**src/rtl/fifo_stream_rd.sv**
```systemverilog
// Read-side sequencer between a fifo read port and a valid/ready consumer.
// Absorbs the one-cycle RAM read latency in a 2-entry skid buffer.
module fifo_stream_rd #(
  parameter int unsigned DLEN = 8
) (
  input  logic            clk,
  input  logic            rstn,
  output logic            o_ren,
  input  logic [DLEN-1:0] i_rdata,
  input  logic            i_rempty,
  input  logic            i_runderflow,
  output logic            o_valid,
  output logic [DLEN-1:0] o_data,
  input  logic            i_ready,
  input  logic            i_flush,
  output logic            o_err,
  output logic [1:0]      o_level
);

  logic [DLEN-1:0] head_q, head_d;
  logic [DLEN-1:0] tail_q, tail_d;
  logic [1:0]      level_q, level_d;
  logic            inflight_q, inflight_d;
  logic            err_q, err_d;
  logic            run_q;
  logic            issue_empty_q, issue_empty_d;

  logic            pop;
  logic            capture;
  logic [2:0]      occupancy;
  logic [1:0]      level_after_pop;
  logic [DLEN-1:0] head_after_pop;
  logic [DLEN-1:0] tail_after_pop;

  assign pop       = o_valid & i_ready;
  assign capture   = inflight_q & ~i_flush;
  assign occupancy = {1'b0, level_q} + {2'b00, inflight_q} - {2'b00, pop};

  // run_q keeps o_ren low until the first clock edge after reset release.
  assign o_ren = run_q & ~i_rempty & ~i_flush & (occupancy < 3'd2);

  always_comb begin
    level_after_pop = level_q - {1'b0, pop};
    head_after_pop  = pop ? tail_q : head_q;
    tail_after_pop  = pop ? '0 : tail_q;

    head_d        = head_after_pop;
    tail_d        = tail_after_pop;
    level_d       = level_after_pop;
    inflight_d    = o_ren;
    issue_empty_d = o_ren & i_rempty;
    err_d         = err_q | i_runderflow | (inflight_q & issue_empty_q);

    if (i_flush) begin
      head_d     = '0;
      tail_d     = '0;
      level_d    = 2'd0;
      inflight_d = 1'b0;
    end else if (capture) begin
      // First free slot after the same-cycle pop.
      if (level_after_pop == 2'd0) begin
        head_d = i_rdata;
      end else begin
        tail_d = i_rdata;
      end
      level_d = level_after_pop + 2'd1;
    end
  end

  always_ff @(posedge clk or negedge rstn) begin
    if (!rstn) begin
      head_q        <= '0;
      tail_q        <= '0;
      level_q       <= 2'd0;
      inflight_q    <= 1'b0;
      err_q         <= 1'b0;
      run_q         <= 1'b0;
      issue_empty_q <= 1'b0;
    end else begin
      head_q        <= head_d;
      tail_q        <= tail_d;
      level_q       <= level_d;
      inflight_q    <= inflight_d;
      err_q         <= err_d;
      run_q         <= 1'b1;
      issue_empty_q <= issue_empty_d;
    end
  end

  assign o_data  = head_q;
  assign o_level = level_q;
  assign o_valid = (level_q != 2'd0);
  assign o_err   = err_q;

endmodule

```
**config.mk**
```make
export PLATFORM = asap7
export DESIGN_NAME = fifo_stream_rd
export DESIGN_NICKNAME = d
export VERILOG_FILES = /design/src/rtl/fifo_stream_rd.sv
export SDC_FILE = /design/constraint.sdc
export NUM_CORES = 1
export LEC_CHECK = 0
export BUFFER_PORTS_ARGS = -buffer_cell BUFx2_ASAP7_75t_R
export CORE_MARGIN = 1.5
export CORE_UTILIZATION = 45
export CORNER = TC
export DETAILED_ROUTE_END_ITERATION = 10
export GPL_ROUTABILITY_DRIVEN = 0
export GPL_TIMING_DRIVEN = 0
export PLACE_DENSITY_LB_ADDON = 0.12
export SLEW_MARGIN = 20
export SYNTH_ARGS = -nofsm -noshare
export SYNTH_HDL_FRONTEND = slang
export SYNTH_SLANG_ARGS = --single-unit
export TNS_END_PERCENT = 50
```
**constraint.sdc**
```tcl
# times in ps, capacitances in fF
create_clock -name clk -period 410 [get_ports clk]
set_clock_uncertainty 15 [all_clocks]
set_input_delay 123 -clock clk [delete_from_list [all_inputs] [get_ports clk]]
set_output_delay 123 -clock clk [all_outputs]
set_load 10 [all_outputs]
```
==> results.tsv, run 1 <==
stage	metric	value	unit
floorplan	DIE AREA	79.9	um^2
routing	Final ANT Viol Nets	0	
floorplan	DIE WIDTH	8.94	um
synth	Netlist Area Pre-Place	15.9	um^2
power	sw frac	0.387	
setup_path	Worst Path Required	272	ps
timing	Finish-stage setup viols	0	
setup_path	CP max stage cell	OR5x1	
synth	Mapped Cells	107	
timing	Final Critical Period	406	ps
routing	iteration count of the initial detailed-routing pass	2	
routing	wire per inst	1.59	um
status	status	complete, no violations	
clock_network	CTS Buf Count	3	
worst_hold_path	HP Class	register to register	
floorplan	Rows	21	
power	NetSw	0.0355	mW
final_layout	ANT cells	0	
setup_path	Worst Setup End Kind	output pin	
timing	Hold Worst Slack	54.0	ps
final_layout	final net count	175	
place	dpl cells	196	
routing	Vias/cell	5.85	
global_route	Total GRT Usage	0.0506	
timing	period utilization	0.990	
floorplan	IO Pins	27	
global_route	largest net degree at the start of global routing	22	
power	part of the power in registers	0.425	
synth	library cells used by synthesis	22	
setup_path	critical path class	input pin to output pin	
clock_network	worst skew pair latency	47	ps
timing	Final Slew Violations	0	
timing	Fin. Hold Viols	0	
power	Peak VDD IR	0.00257	V
clock_network	htree depth	1	
flow_run	maxcap violations	0	
clock_network	CTS tree	done	
setup_path	cell-by-cell trace of the critical path	BUFx4f > OR2x2 > AOI21x1 > OR5x1 > INVx2 > BUFx6f	
global_route	remaining global-route overflow	0	
place	hpwl dp	239	um
synth	Yosys Warn Count	1	
routing	total wire length	321	um
setup_path	crit path max fanout	4	
power	leakage power	15.8	nW
timing	slew margin rel.	0.715	
timing	Tightest Pin Transition	91.2	ps
clock_network	Worst-path clk slew	36	ps
final_layout	share of cells above drive strength 1	0.306	
global_route	vias in the first global route	1132	
synth	share of the yosys chip area belonging to registers	0.502	
clock_network	number of buffers on the longest clock path	2	
global_route	global-route wire length before repair	519	um
timing	fmax	2.46	GHz
power	Clk network pwr share	0.309	
floorplan	Starting Density	0.475	
place	PortBufs	26	
timing	setup TNS	0	ps
routing	via count	1182	
clock_network	CTS Sinks	21	
floorplan	Die H	8.94	um
setup_path	Critical Path Source Type	input pin	
power	Int Pwr	0.0563	mW
setup_path	Worst path max stage delay	51	ps
floorplan	Core Area	33.4	um^2
power	combinational share of power	0.266	
final_layout	Layout area overhead	29.8	%
setup_path	Crit path arrival time	268	ps
clock_network	CTS root buf	BUFx2	
routing	1st-iter DRT viols	29	
synth	Seq cells post-synth	21	
power	Power Density	4460	nW/um^2
final_layout	post-route non-filler standard cell count	202	
synth	Syn Area/Cell	0.148	um^2
routing	DR DRC count	0	
## layer usage
layer  vias to the layer above  routed length, um  global-route usage  share of wire
M1                         444                  -                   -              -
M2                         641                122               0.108           0.38
M3                          79                148               0.100           0.46
M4                          18                 32              0.0193           0.10
M5                           0                 16              0.0214          0.050
M6                           0                  0                   0              0
M7                           -                  0                   0              0
## stage by stage
step / instance area [um^2] / util / power (mW) / setup slack [ps]
floorplan: 16.8 / - / 0.0571 / 7.33
global placement: 19.9 / 0.597 / 0.0640 / -41.0
detailed placement: 19.9 / 0.597 / 0.0642 / -41.4
CTS: 20.7 / 0.620 / 0.0929 / 0.529
global route: 20.6 / 0.617 / 0.0950 / -0.293
finish: 20.6 / 0.617 / 0.0918 / 4.02
## Yosys cell counts
cell | instances | area, um^2
BUFx2 | 2 | 0.146
INVx1 | 14 | 0.612
AND4x1 | 1 | 0.102
OA21x2 | 1 | 0.102
DFFASRHQNx1 | 21 | 7.96
NAND2x2 | 1 | 0.146
OR2x2 | 2 | 0.175
BUFx12f | 1 | 0.262
OR3x1 | 9 | 0.787
AND4x2 | 1 | 0.117
NOR2x2 | 1 | 0.146
TIEHIx1 | 1 | 0.0437
BUFx6f | 1 | 0.146
AOI21x1 | 9 | 1.05
OR5x1 | 1 | 0.117
NAND2x1 | 18 | 1.57
AND2x2 | 2 | 0.175
AND2x4 | 1 | 0.146
AO32x1 | 8 | 0.933
AO21x1 | 10 | 0.875
BUFx3 | 1 | 0.0875
XNOR2x2 | 1 | 0.160
## flip-flops by register name, indices dropped and copies added, names as in the netlist
name,cells
run_q,1
o_level,2
inflight_q,1
o_data,8
o_err,1
tail_q,8
## area by class of cell
class                   instances  area [um^2]
clock buffers                   4        0.292
plain buffers                   3        0.496
inverters                      14        0.627
tie cells                      22        0.962
repair buffers                 30         2.36
multi-input cells              66         6.66
fillers                       171         12.8
well taps                      42         1.22
flip-flops and latches         21         7.96
## kinds of logic after synthesis
kind of cell	synth area share
xor+xnor	0.0101
other cells	0.00276
compound gates	0.187
flops	0.502
simple gates	0.220
buf+inv	0.0790
## cell usage in the layout, fill, tap and decap left out, types with 2 or more instances in the layout
| cell | netlist | routed |
|---|---|---|
| AND2x2 | 2 | 2 |
| AO21x1 | 10 | 10 |
| AO32x1 | 8 | 8 |
| AOI21x1 | 9 | 9 |
| BUFx2 | 2 | 28 |
| BUFx3 | 1 | 5 |
| BUFx6f | 1 | 2 |
| DFFASRHQNx1 | 21 | 21 |
| INVx1 | 14 | 13 |
| NAND2x1 | 18 | 17 |
| NAND2x2 | 1 | 2 |
| OR2x2 | 2 | 2 |
| OR3x1 | 9 | 9 |
| TIEHIx1 | 1 | 22 |
## path summary, 6_finish.rpt
path                              to  depth (start not counted)        from  slack (ps)
max                            o_ren                          6     i_ready           4
min                            o_err                          2       o_err          54
max reg2reg                tail_q[5]                          6  o_level[0]         154
min reg2reg                    o_err                          2       o_err          54
max in group asynchronous  tail_q[7]                          1        rstn         290
min in group asynchronous  o_data[2]                          1        rstn          66
## power by group through the flow
stage	clock, mW	combinational [mW]	sequential, mW
final	0.0283	0.0244	0.0391
after global routing	0.0305	0.0255	0.0391
after CTS	0.0290	0.0249	0.0390
after detailed placement	0	0.0236	0.0406
after global placement	0	0.0234	0.0406
after floorplan	0	0.0166	0.0405
## worst max-delay path, delay by kind of cell
family          cells  cell delay [ps]
simple gates        2               77
buf+inv             3               52
compound gates      1               14
## timing repair
item | 4_1_cts | 5_1_grt
endpoints found under the setup margin | 1 | 1
setup buffers | 4 | 0
pin swaps | 2 | 2
hold buffers | 0 | 0
gates resized for setup | 6 | 3
(Power assumes the default switching activity.)
==> run 2, diff against run 1 <==
--- a/config.mk
+++ b/config.mk
@@ -9,6 +9,7 @@
 export CORE_MARGIN = 1.5
 export CORE_UTILIZATION = 45
 export CORNER = TC
+export CTS_BUF_LIST = BUFx4_ASAP7_75t_R BUFx8_ASAP7_75t_R BUFx16f_ASAP7_75t_R
 export DETAILED_ROUTE_END_ITERATION = 10
 export GPL_ROUTABILITY_DRIVEN = 0
 export GPL_TIMING_DRIVEN = 0
==> run 2 against run 1 <==
  * Design area grew 0.57%
  * Register-to-register slack gained 5 ps
  * Cell count is the same
  * Sequential cell count is the same
  * Via count shrank 1.4%
  * First-iteration DRC count grew 52%
  * Critical path depth is the same
  * Highest routed layer unchanged
  * Utilization grew 0.35 points
  * Largest power group unchanged
  * Clock power grew 27%
  * Fmax is essentially flat
  * Critical endpoint unchanged
  * Setup slack gained 0.33 ps
  * Non-clock buffer count is the same
==> results.tsv, run 2 (same netlist as run 1, synthesis figures left out) <==
stage	metric	value	unit	change
floorplan	DIE AREA	79.9	um^2	unchanged
flow_run	maxcap violations	0		unchanged
clock_network	cts-stage hold buffer count	0		unchanged
setup_path	launching point of the worst reg2reg path	o_level[0]		
final_layout	final net count	175		unchanged
global_route	remaining global-route overflow	0		unchanged
floorplan	Die H	8.94	um	unchanged
power	Peak VDD IR	0.00282	V	+9.4%
timing	Finish-stage setup viols	0		unchanged
global_route	Total GRT Usage	0.0504		-0.000181
clock_network	worst skew pair latency	52	ps	+5 ps
routing	DR DRC count	0		unchanged
final_layout	Layout area overhead	30.5	%	
power	Pwr Total	0.0994	mW	+8.3%
power	Int Pwr	0.0641	mW	+14%
setup_path	r2r endpoint	tail_q[4]		
timing	Fin. Hold Viols	0		unchanged
global_route	largest net degree at the start of global routing	22		unchanged
floorplan	DIE WIDTH	8.94	um	unchanged
global_route	global-route wire length before repair	516	um	-0.58%
power	part of the power in registers	0.395		-0.030
power	NetSw	0.0353	mW	-0.51%
power	Power Density	4800	nW/um^2	+7.7%
final_layout	Post-Route Utilization	0.620		+0.00349
power	combinational share of power	0.246		-0.020
worst_hold_path	HP Class	register to register		
status	status	complete, no violations		
clock_network	CTS tree	done		
timing	fmax	2.47	GHz	about the same
routing	Final ANT Viol Nets	0		unchanged
setup_path	critical path class	input pin to output pin		
worst_hold_path	hold_sp	o_err		
final_layout	share of cells above drive strength 1	0.306		unchanged
timing	unrepaired setup endpoints after global routing	no		
timing	Final Slew Violations	0		unchanged
final_layout	total area of sequential cells	7.96	um^2	unchanged
clock_network	Worst-path clk slew	23	ps	-14 ps
place	area post-placement	19.9	um^2	unchanged
final_layout	final instance area	20.7	um^2	+0.57%
routing	iteration count of the initial detailed-routing pass	3		+1
floorplan	Starting Density	0.475		unchanged
routing	total wire length	317	um	-1.2%
timing	worst setup margin	4.34	ps	+0.327 ps
place	PortBufs	26		unchanged
setup_path	crit path max fanout	4		unchanged
routing	1st-iter DRT viols	44		+52%
power	leakage power	16.0	nW	+1.3%
setup_path	internal reg-to-reg setup slack	159	ps	+5 ps
clock_network	htree depth	1		unchanged
routing	via count	1166		-1.4%
final_layout	Multi-input gate area	6.66	um^2	unchanged
floorplan	Core Area	33.4	um^2	unchanged
power	Clk network pwr share	0.360		+0.051
clock_network	CTS Sinks	21		unchanged
timing	period utilization	0.989		about the same
final_layout	ANT cells	0		unchanged
setup_path	Critical Path Source Type	input pin		
place	worst slack, placed	-41.4	ps	unchanged
clock_network	number of buffers on the longest clock path	2		unchanged
timing	slew margin rel.	0.710		-0.00497
global_route	vias in the first global route	1129		-0.27%
worst_hold_path	Hold Path End	o_err		
final_layout	most frequent cells in the layout	24 x BUFx2, 22 x TIEHIx1, 21 x DFFASRHQNx1, 17 x NAND2x1, 13 x INVx1		
clock_network	CTS Buf Count	3		unchanged
routing	Vias/cell	5.77		-1.4%
timing	Hold Worst Slack	55.5	ps	+1.57 ps
power	sw frac	0.355		-0.0315
floorplan	IO Pins	27		unchanged
timing	Tightest Pin Transition	92.8	ps	+1.59 ps
timing	Final Critical Period	406	ps	-0.327 ps
worst_hold_path	WHS Path Cells	2		unchanged
final_layout	fillers	169		-1.2%
floorplan	Rows	21		unchanged
routing	wire per inst	1.57	um	-1.2%
setup_path	Crit path arrival time	268	ps	about the same
place	hpwl dp	239	um	unchanged
setup_path	Worst Setup End Kind	output pin		
final_layout	most common cell after layout, fill and taps aside	BUFx2		
clock_network	CTS root buf	BUFx4		
setup_path	r2r worst-path depth	6		unchanged
setup_path	Worst Path Required	272	ps	about the same
run 2: per-layer routing:
metal | track usage | wire length, um
M7 | 0 | 0
M6 | 0 | 0
M5 | 0.0214 | 16
M4 | 0.0193 | 32
M3 | 0.0994 | 146
M2 | 0.108 | 121
run 2: timing repair:
item,CTS,global route
setup buffers,4,0
endpoints found under the setup margin,1,1
pin swaps,2,2
endpoints found under the hold margin,0,0
resized for setup,6,3
run 2: area by class of cell:
| type | instances | area share |
|---|---|---|
| well taps | 42 | 0.0592 |
| inverters | 14 | 0.0303 |
| repair buffers | 30 | 0.114 |
| flip-flops and latches | 21 | 0.385 |
| clock buffers | 4 | 0.0197 |
| multi-input cells | 66 | 0.322 |
| tie cells | 22 | 0.0465 |
| plain buffers | 3 | 0.0239 |
run 2: stage by stage:
step	setup TNS (ps)	std cells
CTS	0	204
global route	0	202
floorplan	0	128
global placement	-41.0	196
finish	0	202
detailed placement	-41.4	196
run 2: how the worst max path moves through the flow:
stage            end  cells after the start  startpoint  slack [ps]
2_1_floorplan  o_ren                      5     i_ready           7
3_3_place_gp   o_ren                      7     i_ready         -41
3_5_place_dp   o_ren                      7     i_ready         -41
4_1_cts        o_ren                      7     i_ready         0.5
5_1_grt        o_ren                      6     i_ready         0.3
6_report       o_ren                      6     i_ready           4
run 2: worst max-delay path, stage by stage:
cell and delay [ps]:
BUFx4f 16, OR2x2 26, AOI21x1 14, OR5x1 51, INVx2 12, BUFx6f 23
run 2: power by group through the flow:
| stage | sequential (mW) | combinational (mW) | clock, mW |
|---|---|---|---|
| after floorplan | 0.0405 | 0.0166 | 0 |
| after global placement | 0.0406 | 0.0234 | 0 |
| after detailed placement | 0.0406 | 0.0236 | 0 |
| after CTS | 0.0392 | 0.0249 | 0.0365 |
| after global routing | 0.0393 | 0.0255 | 0.0382 |
| final | 0.0392 | 0.0244 | 0.0358 |
